`src/rtl/latch_pulse_arbiter_if.sv`:
```
// Requester, latch-readback and latch-drive signals shared between the arbiter and its environment.
interface latch_pulse_arbiter_if;
  logic       req0;
  logic       req1;
  logic [1:0] sel0;
  logic [1:0] sel1;
  logic       val0;
  logic       val1;
  logic [3:0] q;
  logic       gnt0;
  logic       gnt1;
  logic       S;
  logic       R;
  logic [3:0] en;
  logic       busy;
  logic       err;

  modport master (
    output req0, req1, sel0, sel1, val0, val1, q,
    input  gnt0, gnt1, S, R, en, busy, err
  );

  modport slave (
    input  req0, req1, sel0, sel1, val0, val1, q,
    output gnt0, gnt1, S, R, en, busy, err
  );
endinterface

```
`src/rtl/latch_pulse_arbiter.sv`:
```
// Round-robin writer of two requesters into four SR latches via a setup/pulse/hold sequence.
// All outputs registered; gnt after SETUP_CYC+PULSE_CYC+HOLD_CYC cycles, new requests ignored while busy.
module latch_pulse_arbiter #(
  parameter int unsigned SETUP_CYC = 2,
  parameter int unsigned PULSE_CYC = 2,
  parameter int unsigned HOLD_CYC  = 2
) (
  input logic                  clk,
  input logic                  rst,
  latch_pulse_arbiter_if.slave bus
);

  typedef enum logic [1:0] {IDLE, SETUP, PULSE, HOLD} state_t;

  localparam logic [7:0] SETUP_LD = 8'(SETUP_CYC - 1);
  localparam logic [7:0] PULSE_LD = 8'(PULSE_CYC - 1);
  localparam logic [7:0] HOLD_LD  = 8'(HOLD_CYC - 1);

  state_t     state, state_nxt;
  logic [7:0] cnt, cnt_nxt;
  logic [1:0] sel_q, sel_nxt;
  logic       val_q, val_nxt;
  logic       who_q, who_nxt;
  logic       last_q, last_nxt;
  logic       pick1;
  logic       done_nxt;
  logic       s_nxt, r_nxt, busy_nxt, gnt0_nxt, gnt1_nxt, err_nxt;
  logic [3:0] en_nxt;

  always_comb begin
    state_nxt = state;
    cnt_nxt   = cnt;
    sel_nxt   = sel_q;
    val_nxt   = val_q;
    who_nxt   = who_q;
    last_nxt  = last_q;
    // last_q remembers who was granted most recently; the other side wins a tie
    pick1     = bus.req1 && (!bus.req0 || !last_q);

    case (state)
      IDLE: begin
        if (bus.req0 || bus.req1) begin
          who_nxt   = pick1;
          last_nxt  = pick1;
          sel_nxt   = pick1 ? bus.sel1 : bus.sel0;
          val_nxt   = pick1 ? bus.val1 : bus.val0;
          state_nxt = SETUP;
          cnt_nxt   = SETUP_LD;
        end
      end
      SETUP: begin
        if (cnt == 8'd0) begin
          state_nxt = PULSE;
          cnt_nxt   = PULSE_LD;
        end else begin
          cnt_nxt = cnt - 8'd1;
        end
      end
      PULSE: begin
        if (cnt == 8'd0) begin
          state_nxt = HOLD;
          cnt_nxt   = HOLD_LD;
        end else begin
          cnt_nxt = cnt - 8'd1;
        end
      end
      HOLD: begin
        if (cnt == 8'd0) begin
          state_nxt = IDLE;
          cnt_nxt   = 8'd0;
        end else begin
          cnt_nxt = cnt - 8'd1;
        end
      end
      default: begin
        state_nxt = IDLE;
        cnt_nxt   = 8'd0;
      end
    endcase

    // Outputs are decoded from the next state so they register in step with it
    done_nxt = (state_nxt == HOLD) && (cnt_nxt == 8'd0);
    busy_nxt = (state_nxt != IDLE);
    s_nxt    = busy_nxt && val_nxt;
    r_nxt    = busy_nxt && !val_nxt;
    en_nxt   = (state_nxt == PULSE) ? 4'(4'b0001 << sel_nxt) : 4'b0000;
    gnt0_nxt = done_nxt && !who_nxt;
    gnt1_nxt = done_nxt && who_nxt;
    err_nxt  = done_nxt && (bus.q[sel_nxt] != val_nxt);
  end

  always_ff @(posedge clk) begin
    if (rst) begin
      state    <= IDLE;
      cnt      <= 8'd0;
      sel_q    <= 2'd0;
      val_q    <= 1'b0;
      who_q    <= 1'b0;
      last_q   <= 1'b1;
      bus.S    <= 1'b0;
      bus.R    <= 1'b0;
      bus.en   <= 4'b0000;
      bus.busy <= 1'b0;
      bus.gnt0 <= 1'b0;
      bus.gnt1 <= 1'b0;
      bus.err  <= 1'b0;
    end else begin
      state    <= state_nxt;
      cnt      <= cnt_nxt;
      sel_q    <= sel_nxt;
      val_q    <= val_nxt;
      who_q    <= who_nxt;
      last_q   <= last_nxt;
      bus.S    <= s_nxt;
      bus.R    <= r_nxt;
      bus.en   <= en_nxt;
      bus.busy <= busy_nxt;
      bus.gnt0 <= gnt0_nxt;
      bus.gnt1 <= gnt1_nxt;
      bus.err  <= err_nxt;
    end
  end

endmodule

```
`src/flat_wrapper.sv`:
```
// flat-port wrapper written by rule: the top's interface ports become plain ports
module latch_pulse_arbiter_flat 
#(
  parameter int unsigned SETUP_CYC = 2,
  parameter int unsigned PULSE_CYC = 2,
  parameter int unsigned HOLD_CYC  = 2
)
  (clk, rst, bus_req0, bus_req1, bus_sel0, bus_sel1, bus_val0, bus_val1, bus_q, bus_gnt0, bus_gnt1, bus_S, bus_R, bus_en, bus_busy, bus_err);
  latch_pulse_arbiter_if bus_i ();
  input logic clk;
  input logic rst;
  input wire logic [$bits(bus_i.req0)-1:0] bus_req0;
  input wire logic [$bits(bus_i.req1)-1:0] bus_req1;
  input wire logic [$bits(bus_i.sel0)-1:0] bus_sel0;
  input wire logic [$bits(bus_i.sel1)-1:0] bus_sel1;
  input wire logic [$bits(bus_i.val0)-1:0] bus_val0;
  input wire logic [$bits(bus_i.val1)-1:0] bus_val1;
  input wire logic [$bits(bus_i.q)-1:0] bus_q;
  output wire logic [$bits(bus_i.gnt0)-1:0] bus_gnt0;
  output wire logic [$bits(bus_i.gnt1)-1:0] bus_gnt1;
  output wire logic [$bits(bus_i.S)-1:0] bus_S;
  output wire logic [$bits(bus_i.R)-1:0] bus_R;
  output wire logic [$bits(bus_i.en)-1:0] bus_en;
  output wire logic [$bits(bus_i.busy)-1:0] bus_busy;
  output wire logic [$bits(bus_i.err)-1:0] bus_err;
  assign bus_i.req0 = bus_req0;
  assign bus_i.req1 = bus_req1;
  assign bus_i.sel0 = bus_sel0;
  assign bus_i.sel1 = bus_sel1;
  assign bus_i.val0 = bus_val0;
  assign bus_i.val1 = bus_val1;
  assign bus_i.q = bus_q;
  assign bus_gnt0 = bus_i.gnt0;
  assign bus_gnt1 = bus_i.gnt1;
  assign bus_S = bus_i.S;
  assign bus_R = bus_i.R;
  assign bus_en = bus_i.en;
  assign bus_busy = bus_i.busy;
  assign bus_err = bus_i.err;
  latch_pulse_arbiter #(.SETUP_CYC(SETUP_CYC), .PULSE_CYC(PULSE_CYC), .HOLD_CYC(HOLD_CYC)) u_core (.clk(clk), .rst(rst), .bus(bus_i));
endmodule
```
`config.mk`:
```
export PLATFORM = asap7
export DESIGN_NAME = latch_pulse_arbiter_flat
export DESIGN_NICKNAME = d
export VERILOG_FILES = /design/src/rtl/latch_pulse_arbiter_if.sv /design/src/rtl/latch_pulse_arbiter.sv /design/src/flat_wrapper.sv
export SDC_FILE = /design/constraint.sdc
export NUM_CORES = 1
export LEC_CHECK = 0
export ABC_CLOCK_PERIOD_IN_PS = 620
export BUFFER_PORTS_ARGS = -buffer_cell BUFx2_ASAP7_75t_R
export CAP_MARGIN = 40
export CORE_ASPECT_RATIO = 1.2
export CORE_UTILIZATION = 55
export CORNER = TC
export CTS_CLUSTER_DIAMETER = 40
export DETAILED_ROUTE_END_ITERATION = 16
export GPL_TIMING_DRIVEN = 0
export MAX_ROUTING_LAYER = M5
export PLACE_DENSITY = 0.79
export SYNTH_ARGS = -nofsm -noshare
export SYNTH_HDL_FRONTEND = slang
export SYNTH_SLANG_ARGS = --single-unit
```
`constraint.sdc`:
```
# times in ps, capacitances in fF
create_clock -name clk -period 620 [get_ports clk]
set_clock_uncertainty 20 [all_clocks]
set_input_delay 93 -clock clk [delete_from_list [all_inputs] [get_ports clk]]
set_output_delay 93 -clock clk [all_outputs]
set_load 5 [all_outputs]
```
# Yosys cells after proc, flatten, opt, wreduce, memory -nomap -nowiden
# Index checks and enable logic that the tools add are counted.
[op_classes]
n_addsub = 1
order_cmp = 1
eq_ne = 6
shift = 1
mux = 19
bitwise = 1
n_reduce_logical = 20
[op_table]
columns = ["cell", "count"]
rows = [
  ["$mux 8", 3],
  ["$pmux 8 s3", 1],
  ["$logic_not 8->1", 2],
  ["$mux 2", 7],
  ["$eq 2x2->1 const B", 4],
  ["$pmux 2 s4", 1],
  ["$sub 8x1->8 const B", 1],
  ["$logic_and 1x1->1", 7],
  ["$mux 1", 6],
  ["$logic_not 1->1", 4],
  ["$reduce_or 2->1", 2],
  ["$shl 1x2->4 const A", 1],
  ["$lt 2x3->1 const B", 1],
  ["$bmux 1 s2", 1],
  ["$eq 2x1->1 const B", 1],
  ["$logic_not 2->1", 1],
  ["$logic_or 1x1->1", 2],
  ["$reduce_and 2->1", 1],
  ["$reduce_bool 2->1", 1],
  ["$ne 1x1->1", 1],
  ["$not 1->1", 1],
]
[totals]
reg_bits = 25
input_bits = 14
output_inout_bits = 10
wordCells = 62

# Depth between registers and ports, before layout
# Gate-level depths: netlist of run 1.
[logic_depth]
depth_word = 10
ltp_mapped = 8
depth_no_buf = 7

# Least setup slack after synthesis of run 1
# OpenSTA, ideal clock, no wires.
[synth_path]
kind = "in2reg"
start = "in bus_req1"
end = "reg u_core.bus.err (netlist name)"
setup_time_ps = 6.8
arrival_ps = 297.7
required_time_ps = 593.2
path_slack_ps = 295.5
cell_stages = 7
n_path_buf = 1
path_cell_list = "OR2x6 OR2x2 BUFx2 OA21x2 OA211x2 AND5x2 OA211x2"
[synth_via]
elab_chain_len = 8
[synth_rtl]
columns = ["item", "line_no", "rtl"]
rows = [
  ["start: declaration", "flat_wrapper.sv:13", "input wire logic [$bits(bus_i.req1)-1:0] bus_req1;"],
  ["$logic_and 1x1->1", "latch_pulse_arbiter.sv:38", "pick1 = bus.req1 && (!bus.req0 || !last_q);"],
  ["$mux 2", "latch_pulse_arbiter.sv:45", "sel_nxt = pick1 ? bus.sel1 : bus.sel0;"],
  ["$mux 2", "latch_pulse_arbiter.sv:42", "if (bus.req0 || bus.req1) begin"],
  ["$mux 2", "latch_pulse_arbiter.sv:40", "case (state)"],
  ["$bmux 1 s2", "latch_pulse_arbiter.sv:89", "err_nxt = done_nxt && (bus.q[sel_nxt] != val_nxt);"],
  ["$mux 1 (not written as such)", "latch_pulse_arbiter.sv:89", ""],
  ["$ne 1x1->1", "latch_pulse_arbiter.sv:89", ""],
  ["$logic_and 1x1->1 (*)", "latch_pulse_arbiter.sv:89", ""],
]
# Every way passes the cells marked *; elsewhere a longest branch is shown, timed or not. The select of a mux whose other input is x is not followed.
# A chain may end at the register's enable or synchronous reset.

# Worst setup path in the final report of run 1
[layout_path]
start = "reg u_core.cnt[1]"
end = "reg u_core.bus.err (netlist name)"
[layout_via]
elab_chain_len = 6
[layout_rtl]
columns = ["item", "line_no", "rtl"]
rows = [
  ["start: declaration", "latch_pulse_arbiter.sv:20", "logic [7:0] cnt, cnt_nxt;"],
  ["start signal: assignment", "latch_pulse_arbiter.sv:109", "cnt <= cnt_nxt;"],
  ["$sub 8x1->8 / $logic_not 8->1 (equally long branches)", "-", ""],
  ["$mux 8 (tied with other cells)", "latch_pulse_arbiter.sv:52, latch_pulse_arbiter.sv:60", ""],
  ["$pmux 8 s3 / $pmux 2 s4 (equally long branches)", "latch_pulse_arbiter.sv:40", ""],
  ["$logic_not 8->1 / $eq 2x2->1 (equally long branches)", "latch_pulse_arbiter.sv:82", "done_nxt = (state_nxt == HOLD) && (cnt_nxt == 8'd0);"],
  ["$logic_and 1x1->1 (*)", "latch_pulse_arbiter.sv:82", ""],
  ["$logic_and 1x1->1 (*)", "latch_pulse_arbiter.sv:89", ""],
]
# Every way passes the cells marked *; elsewhere a longest branch is shown, timed or not.

==> metrics.md, run 1 <==
| Metric | Value |
|---|---|
| DR WL M3 | `roughly 180 um` |
| Worst reg2reg path depth | `7` |
| Sequential share of the synthesized area | `37.12%` |
| Pre-Repair DR Iteration Count | `2` |
| PD cells | `10490 mW/mm2` |
| GP Congestion | `about 0.53` |
| CP startpoint kind | `register` |
| Number of global-route vias before repair | `~1300` |
| Period utilization | `between 50% and 60%` |
| Reg2reg start | `u_core.cnt[1]` |
| Mapped Cells | `about 150` |
| Post-synthesis adder-cell area fraction | `0%` |
| GRT Residual Overflow | `0` |
| Max-slew headroom | `81.36%` |
| Port bufs | `22` |
| Netlist cell types | `33` |
| Layout cell share with drive strength beyond 1 | `41.01%` |
| Wire per inst | `1.446 um` |
| Simple-Gate Fraction of Synth Area | `approximately a quarter` |
| Final Hold Violating Endpoints | `0` |
| Die height | `8.545 um` |
| Row count | `23` |
| WL final | `324 um` |
| Fin nets | `193` |
| Critical path class | `reg2reg` |
| RSZ-0062 raised after global routing | `false` |
| Setup_tns | `0 ps` |
| Commonest register cell after synthesis | `DFFHQNx1` |
| DR vias/cell | `6.004` |
| Net Count, Synth | `roughly 170` |
| Initial Util | `58.56%` |
| # Post-CTS Setup Buffers | `0` |
| Dpl ws | `257.7 ps` |
| Compound-Gate Fraction of Synth Area | `25.84%` |
| Total Power | `0.2399 mW` |
| Ports | `24` |
| Initial DRC count | `8` |
| Final worst slack | `281.4 ps` |
| Leakage | `roughly 19 nW` |
| Max Cap Violations | `0` |
| Final HPWL DP | `between 200 and 300 um` |
| Clk Latency, worst-skew pair | `just under 50 ps` |
| Clk sinks | `25` |
| Via count | `1345` |
| Post-route DRC | `0` |
| Yosys warns | `1` |
| Worst-path fanout max | `7` |
| Die area | `approximately 64 um2` |
| DRT M2 WL | `110 um` |
| Finished Cell Area | `22.88 um2` |
| Chip width | `7.454 um` |
| Critical Path End Type | `register` |
| CTS tree | `built` |
| Largest family of logic cells by synthesized area | `simple AND/OR/NAND/NOR gates` |
| CTS buffer count | `3` |
| M4 WL | `17 um` |
| Fin crit period | `around 340 ps` |
| Peak supply drop | `0.006222 V` |
| FMAX | `approximately 3000 MHz` |
| Worst Setup SP | `u_core.cnt[1]` |
| Post-Syn Area | `roughly 20 um2` |
| Worst hold endpoint | `u_core.val_q` |
| Reg-to-reg setup timing slack | `281 ps` |
| HP Class | `in2reg` |
| Total track usage | `8.621%` |
| Hold Startpoint | `rst` |
| Avg Cell Area, Syn | `0.1292 um2` |
| Worst-margin pin slew | `59.64 ps` |
| Pin count of the biggest net entering global routing | `14` |
| Longest Clk Path Bufs | `2` |
| Core Box Area | `between 30 and 40 um2` |
| H-tree depth | `1` |
| Worst Path Required | `639 ps` |
| Setup Viol. Count Final | `0` |
| Post-CTS Hold Buffers | `0` |
| Worst r2r dst | `u_core.bus.err` |
| Placed cells | `220` |
| Placed Area | `22.58 um2` |
| Clock slew at reported path FFs | `between 40 and 50 ps` |
| Fin cells | `224` |
| Routed Antenna Nets | `0` |
| Clock Tree Root | `BUFx2` |
| Yosys reg bits | `25` |
| Crit path DAT | `357 ps` |
| Hold path depth | `2` |
| Final Util | `68.22%` |
| Area Growth Syn to Fin | `16.48%` |
| Final hold slack | `41.89 ps` |
| Ys async rst share | `0%` |
| Cts repair resizes | `0` |
| XOR/XNOR Fraction of Synth Area | `2.450%` |
| Global-route wire length before repair | `549 um` |
| Status | `complete, no violations` |
| # diodes | `0` |
| Max-slew violations | `0` |
==> logic make-up (layout without fill, tap and decap cells) <==
| logic type | count (synthesis) | count (layout) |
|---|---|---|
| AND/OR/NAND/NOR | 50 | 50 |
| flip-flops | 25 | 25 |
| AO/OA/AOI/OAI | 43 | 43 |
| XOR/XNOR | 3 | 3 |
| buffers and inverters | 31 | 57 |
==> per-layer routing <==
| metal | part of all wire, % | track usage, % |
|---|---|---|
| M2 | 34 | 11.66 |
| M3 | 55 | 15.60 |
| M4 | 5.2 | 1.643 |
| M5 | 5.9 | 3.217 |
| M6 | 0 | - |
| M7 | 0 | - |
==> worst max-delay path, stage by stage, from the launching register on <==
cell and delay, ps:
DFFHQNx1 78, AND5x2 54, AND3x2 36, OA21x2 22, OA22x2 21, OA211x2 27, AND5x2 39, OA211x2 28
==> worst max-delay path by stage <==
stage	endpoint	slack, ps	cells after the start
floorplan	u_core.bus.err	296	7
global placement	u_core.bus.err	259	8
detailed placement	u_core.bus.err	258	8
CTS	u_core.bus.err	283	7
global route	u_core.bus.err	276	7
finish	u_core.bus.err	281	7
==> power breakdown <==
group	switching [mW]	total, mW	internal, mW
clock network	0.0138	0.0205	0.00661
registers	0.00996	0.0797	0.0698
logic	0.0728	0.140	0.0670
total	0.0966	0.240	0.143
==> synthesized netlist by cell type (2+ instances only) <==
cell	instances	share of area, %
OR4x1	2	1.0
INVx1	27	6.0
AND3x1	9	4.0
AO21x1	10	4.5
OR3x1	3	1.3
OAI21x1	4	2.4
AOI21x1	2	1.2
AND5x2	2	3.0
OR2x2	2	0.89
XNOR2x2	2	1.6
AO211x2	3	3.6
NAND2x1	4	1.8
AND2x2	6	2.7
BUFx2	2	0.74
NOR2x1	15	6.7
OA21x2	11	5.7
OA211x2	6	3.6
OA22x2	3	2.2
DFFHQNx1	25	37
==> final cells by class <==
class / count / area [um2]
timing repair buffer: 22 / 1.604
clock buffer: 4 / 0.2916
tap: 46 / 1.341
multi-input combinational: 96 / 10.77
fill: 187 / 10.66
sequential: 25 / 7.290
inverter: 27 / 1.181
buffer: 4 / 0.3937
==> flip-flops by register name, summed over array words and instances, names as in the netlist <==
| signal | flops |
|---|---|
| u_core.cnt | 8 |
| u_core.bus.en | 4 |
| u_core.sel_q | 2 |
| u_core.state | 2 |
| u_core.bus.R | 1 |
| u_core.bus.S | 1 |
| u_core.bus.busy | 1 |
| u_core.bus.err | 1 |
| u_core.bus.gnt0 | 1 |
| u_core.bus.gnt1 | 1 |
| u_core.last_q | 1 |
| u_core.val_q | 1 |
| u_core.who_q | 1 |
==> cell usage in the layout, fill, tap and decap left out, types with 2 or more instances in the layout <==
master / Yosys / routed
AOI21x1: 2 / 2
OR3x1: 3 / 3
OA22x2: 3 / 3
NAND2x1: 4 / 4
OA211x2: 6 / 6
OAI21x1: 4 / 4
OR4x1: 2 / 2
DFFHQNx1: 25 / 25
BUFx2: 2 / 28
OR2x2: 2 / 2
INVx1: 27 / 27
XNOR2x2: 2 / 2
AO211x2: 3 / 3
AND2x2: 6 / 6
OA21x2: 11 / 11
AND5x2: 2 / 2
NOR2x1: 15 / 15
AO21x1: 10 / 10
AND3x1: 9 / 9
No activity file was read; power rests on OpenSTA's default activity.
==> run 2, diff against run 1 <==
- ABC_AREA: default -> 1
- ABC_CLOCK_PERIOD_IN_PS: 620 -> 340
- PLACE_DENSITY: 0.79 -> 0.78
- clock period: 620 -> 340 ps (I/O delays scaled with it)
==> metrics.md, run 2 <==
| Metric | Value |
|---|---|
| Clock Tree Root | `BUFx2 (unchanged)` |
| Clk Latency, worst-skew pair | `51 ps (was 49 ps)` |
| Worst-margin pin slew | `81.52 ps (was 59.64 ps)` |
| Fin nets | `236 (was 193)` |
| Crit-path cells | `NAND2x2 > NOR2x2 > INVx2 > AO21x1 > NOR2x1 > AOI21x1 > INVx1 > AOI21x1 > NOR2x1 > NOR2x1 (was AND5x2 > AND3x2 > OA21x2 > OA22x2 > OA211x2 > AND5x2 > OA211x2)` |
| Die area | `70.51 um2 (was 63.69 um2)` |
| Ys async rst share | `0% (unchanged)` |
| Top-count cell post-synth | `INVx1 (unchanged)` |
| DR vias/cell | `5.528 (was 6.004)` |
| Critical Path Most Common Cell | `NOR2x1` |
| PD cells | `25320 mW/mm2 (was 10490 mW/mm2)` |
| Row count | `25 (was 23)` |
| FMAX | `3065 MHz (was 2953 MHz)` |
| Yosys warns | `1 (unchanged)` |
| Worst path bufs/invs | `2 (was 0)` |
| Net Switching | `0.3462 mW (was 0.09656 mW)` |
| Longest Clk Path Bufs | `2 (unchanged)` |
| GP Congestion | `0.5405 (was 0.5259)` |
| DRT M2 WL | `127 um (was 110 um)` |
| Avg Cell Area, Syn | `0.1164 um2 (was 0.1292 um2)` |
| Sw frac | `52.36% (was 40.24%)` |
| Core Box Area | `39.00 um2 (was 33.53 um2)` |
| Largest cells by area after synthesis | `DFFHQNx1 32%, NOR2x1 13%, OAI21x1 10% (was DFFHQNx1 37%, NOR2x1 6.7%, INVx1 6.0%)` |
| Peak supply drop | `0.009535 V (was 0.006222 V)` |
| CP startpoint kind | `register (unchanged)` |
| Setup Viol. Count Final | `0 (unchanged)` |
| Die height | `9.001 um (was 8.545 um)` |
| DR WL M3 | `186 um (was 177 um)` |
| Yosys reg bits | `25 (unchanged)` |
| Mapped Cells | `193 (was 152)` |
| Final Hold Violating Endpoints | `0 (unchanged)` |
| # diodes | `0 (unchanged)` |
| Critical Path End Type | `register (unchanged)` |
| Post-route DRC | `0 (unchanged)` |
| CTS tree | `built (unchanged)` |
| Pre-Repair DR Iteration Count | `2 (unchanged)` |
| Post-Syn Area | `22.47 um2 (was 19.64 um2)` |
| Dpl ws | `5.820 ps (was 257.7 ps)` |
| Most frequent cells in the layout | `40 x INVx1, 34 x NOR2x1, 28 x BUFx2 (was 28 x BUFx2, 27 x INVx1, 25 x DFFHQNx1)` |
| Via count | `1498 (was 1345)` |
| GRT Residual Overflow | `0 (unchanged)` |
| Setup_tns | `0 ps (unchanged)` |
| Max-slew violations | `0 (unchanged)` |
| H-tree depth | `1 (unchanged)` |
| Max-slew headroom | `74.53% (was 81.36%)` |
| Crit-path leading delay family | `simple AND/OR/NAND/NOR gates (unchanged)` |
| Fin crit period | `326.3 ps (was 338.6 ps)` |
| FF+latch area | `7.305 um2 (was 7.290 um2)` |
| Top-area cell type share of the netlist area | `32.45% (was 37.12%)` |
| Comb pwr share | `66.4% (was 58.2%)` |
| Ports | `24 (unchanged)` |
| Final HPWL DP | `307.6 um (was 267.1 um)` |
| Layout cell share with drive strength beyond 1 | `23.98% (was 41.01%)` |
| RSZ-0062 raised after global routing | `false (unchanged)` |
| Initial Util | `57.61% (was 58.56%)` |
| Total track usage | `9.253% (was 8.621%)` |
| M4 WL | `32 um (was 17 um)` |
| Worst-path fanout max | `10 (was 7)` |
| # Post-CTS Setup Buffers | `0 (unchanged)` |
| Flop pwr share | `26.2% (was 33.2%)` |
| Critical path class | `reg2reg (unchanged)` |
| Fill cells | `234 (was 187)` |
| Sequential share of the synthesized area | `32.45% (was 37.12%)` |
| CTS buffer count | `3 (unchanged)` |
| Number of global-route vias before repair | `1545 (was 1325)` |
| Clock group share of total power | `7.4% (was 8.5%)` |
| Netlist cell types | `20 (was 33)` |
| Max reg flops | `8 (unchanged)` |
| Global-route wire length before repair | `641 um (was 549 um)` |
| Port bufs | `23 (was 22)` |
| Wire per inst | `1.325 um (was 1.446 um)` |
| Period utilization | `95.96% (was 54.61%)` |
| Int Pwr | `0.3149 mW (was 0.1434 mW)` |
| Pin count of the biggest net entering global routing | `15 (was 14)` |
| Clock slew at reported path FFs | `46 ps (was 41 ps)` |
| Max Cap Violations | `0 (unchanged)` |
| Final worst slack | `13.75 ps (was 281.4 ps)` |
| Clk sinks | `25 (unchanged)` |
| Area Growth Syn to Fin | `16.22% (was 16.48%)` |
| Multi-input logic area | `13.24 um2 (was 10.77 um2)` |
| Leakage | `19.53 nW (was 18.66 nW)` |
| WL final | `359 um (was 324 um)` |
| Status | `complete, no violations (unchanged)` |
| Biggest regs | `u_core.cnt x8, u_core.bus.en x4 (unchanged)` |
| Commonest register cell after synthesis | `DFFHQNx1 (unchanged)` |
| Worst Path Required | `365 ps (was 639 ps)` |
| Top post-synthesis cells by count | `40 x INVx1, 34 x NOR2x1, 25 x DFFHQNx1 (was 27 x INVx1, 25 x DFFHQNx1, 15 x NOR2x1)` |
| Initial DRC count | `23 (was 8)` |
| Net Count, Synth | `207 (was 166)` |
| Most flop-heavy register | `u_core.cnt (unchanged)` |
| Max stage delay on crit path | `84 ps (was 78 ps)` |
| Largest area contributor in the netlist | `DFFHQNx1 (unchanged)` |
| Crit path DAT | `351 ps (was 357 ps)` |
| HP Class | `in2reg (unchanged)` |
| Most common cell after layout, fill and taps aside | `INVx1 (was BUFx2)` |
| Slowest CP cell | `DFFHQNx2 (was DFFHQNx1)` |
| Routed Antenna Nets | `0 (unchanged)` |
| Chip width | `7.834 um (was 7.454 um)` |
[run 2: cell type report]
type,count,share of cell area [%]
timing repair buffer,24,6.700
inverter,42,7.147
buffer,1,0.2792
multi-input combinational,125,50.70
tap,50,5.583
clock buffer,4,1.619
sequential,25,27.97
[run 2: metal layers]
layer | track usage, % | part of all wire, %
M6 | - | 0
M4 | 1.816 | 8.9
M5 | 2.410 | 3.6
M7 | - | 0
M2 | 15.15 | 35
M3 | 15.01 | 52
[run 2: worst paths after layout]
check,slack [ps],start,endpoint,depth (start not counted)
worst max register to register,14,u_core.state[0],u_core.bus.err,10
worst min register to register,45,u_core.who_q,u_core.bus.gnt1,2
worst max-delay path,14,u_core.state[0],u_core.bus.err,10
worst min-delay path,8,rst,u_core.state[1],3
[run 2: worst min-delay path, delay by kind of cell]
family        cells  cell delay, ps
buf+inv           2              35
simple gates      1              14
[run 2: metrics by stage]
| stage | instance area [um2] | std cells | total power [mW] | util, % | hold slack (ps) |
|---|---|---|---|---|---|
| 3_5_place_dp | 25.60 | 266 | 0.6192 | 65.64 | 51.19 |
| 2_1_floorplan | 22.47 | 193 | 0.5692 | - | 27.75 |
| 5_1_grt | 26.11 | 271 | 0.6898 | 66.95 | 6.411 |
| 6_report | 26.11 | 271 | 0.6611 | 66.95 | 8.304 |
| 4_1_cts | 26.10 | 271 | 0.6638 | 66.92 | 8.300 |
| 3_3_place_gp | 25.60 | 266 | 0.6079 | 65.64 | 51.27 |
[run 2: kinds of logic after synthesis]
logic type,synth area share (%)
AO/OA/AOI/OAI,21.22
AND/OR/NAND/NOR,35.56
flip-flops,32.45
XOR/XNOR,2.141
buffers and inverters,8.631
[run 2: power groups by stage]
stage               clock (mW)  sequential (mW)  combinational, mW
global placement             0            0.177              0.431
finish                  0.0487            0.173              0.439
global route            0.0512            0.176              0.463
detailed placement           0            0.178              0.441
floorplan                    0            0.175              0.395
CTS                     0.0487            0.173              0.442
[run 2: what timing repair did]
action	in CTS	in global routing
hold endpoints to repair	2	0
hold buffers	1	0
resized for setup	0	1
endpoints found under the setup margin	0	1
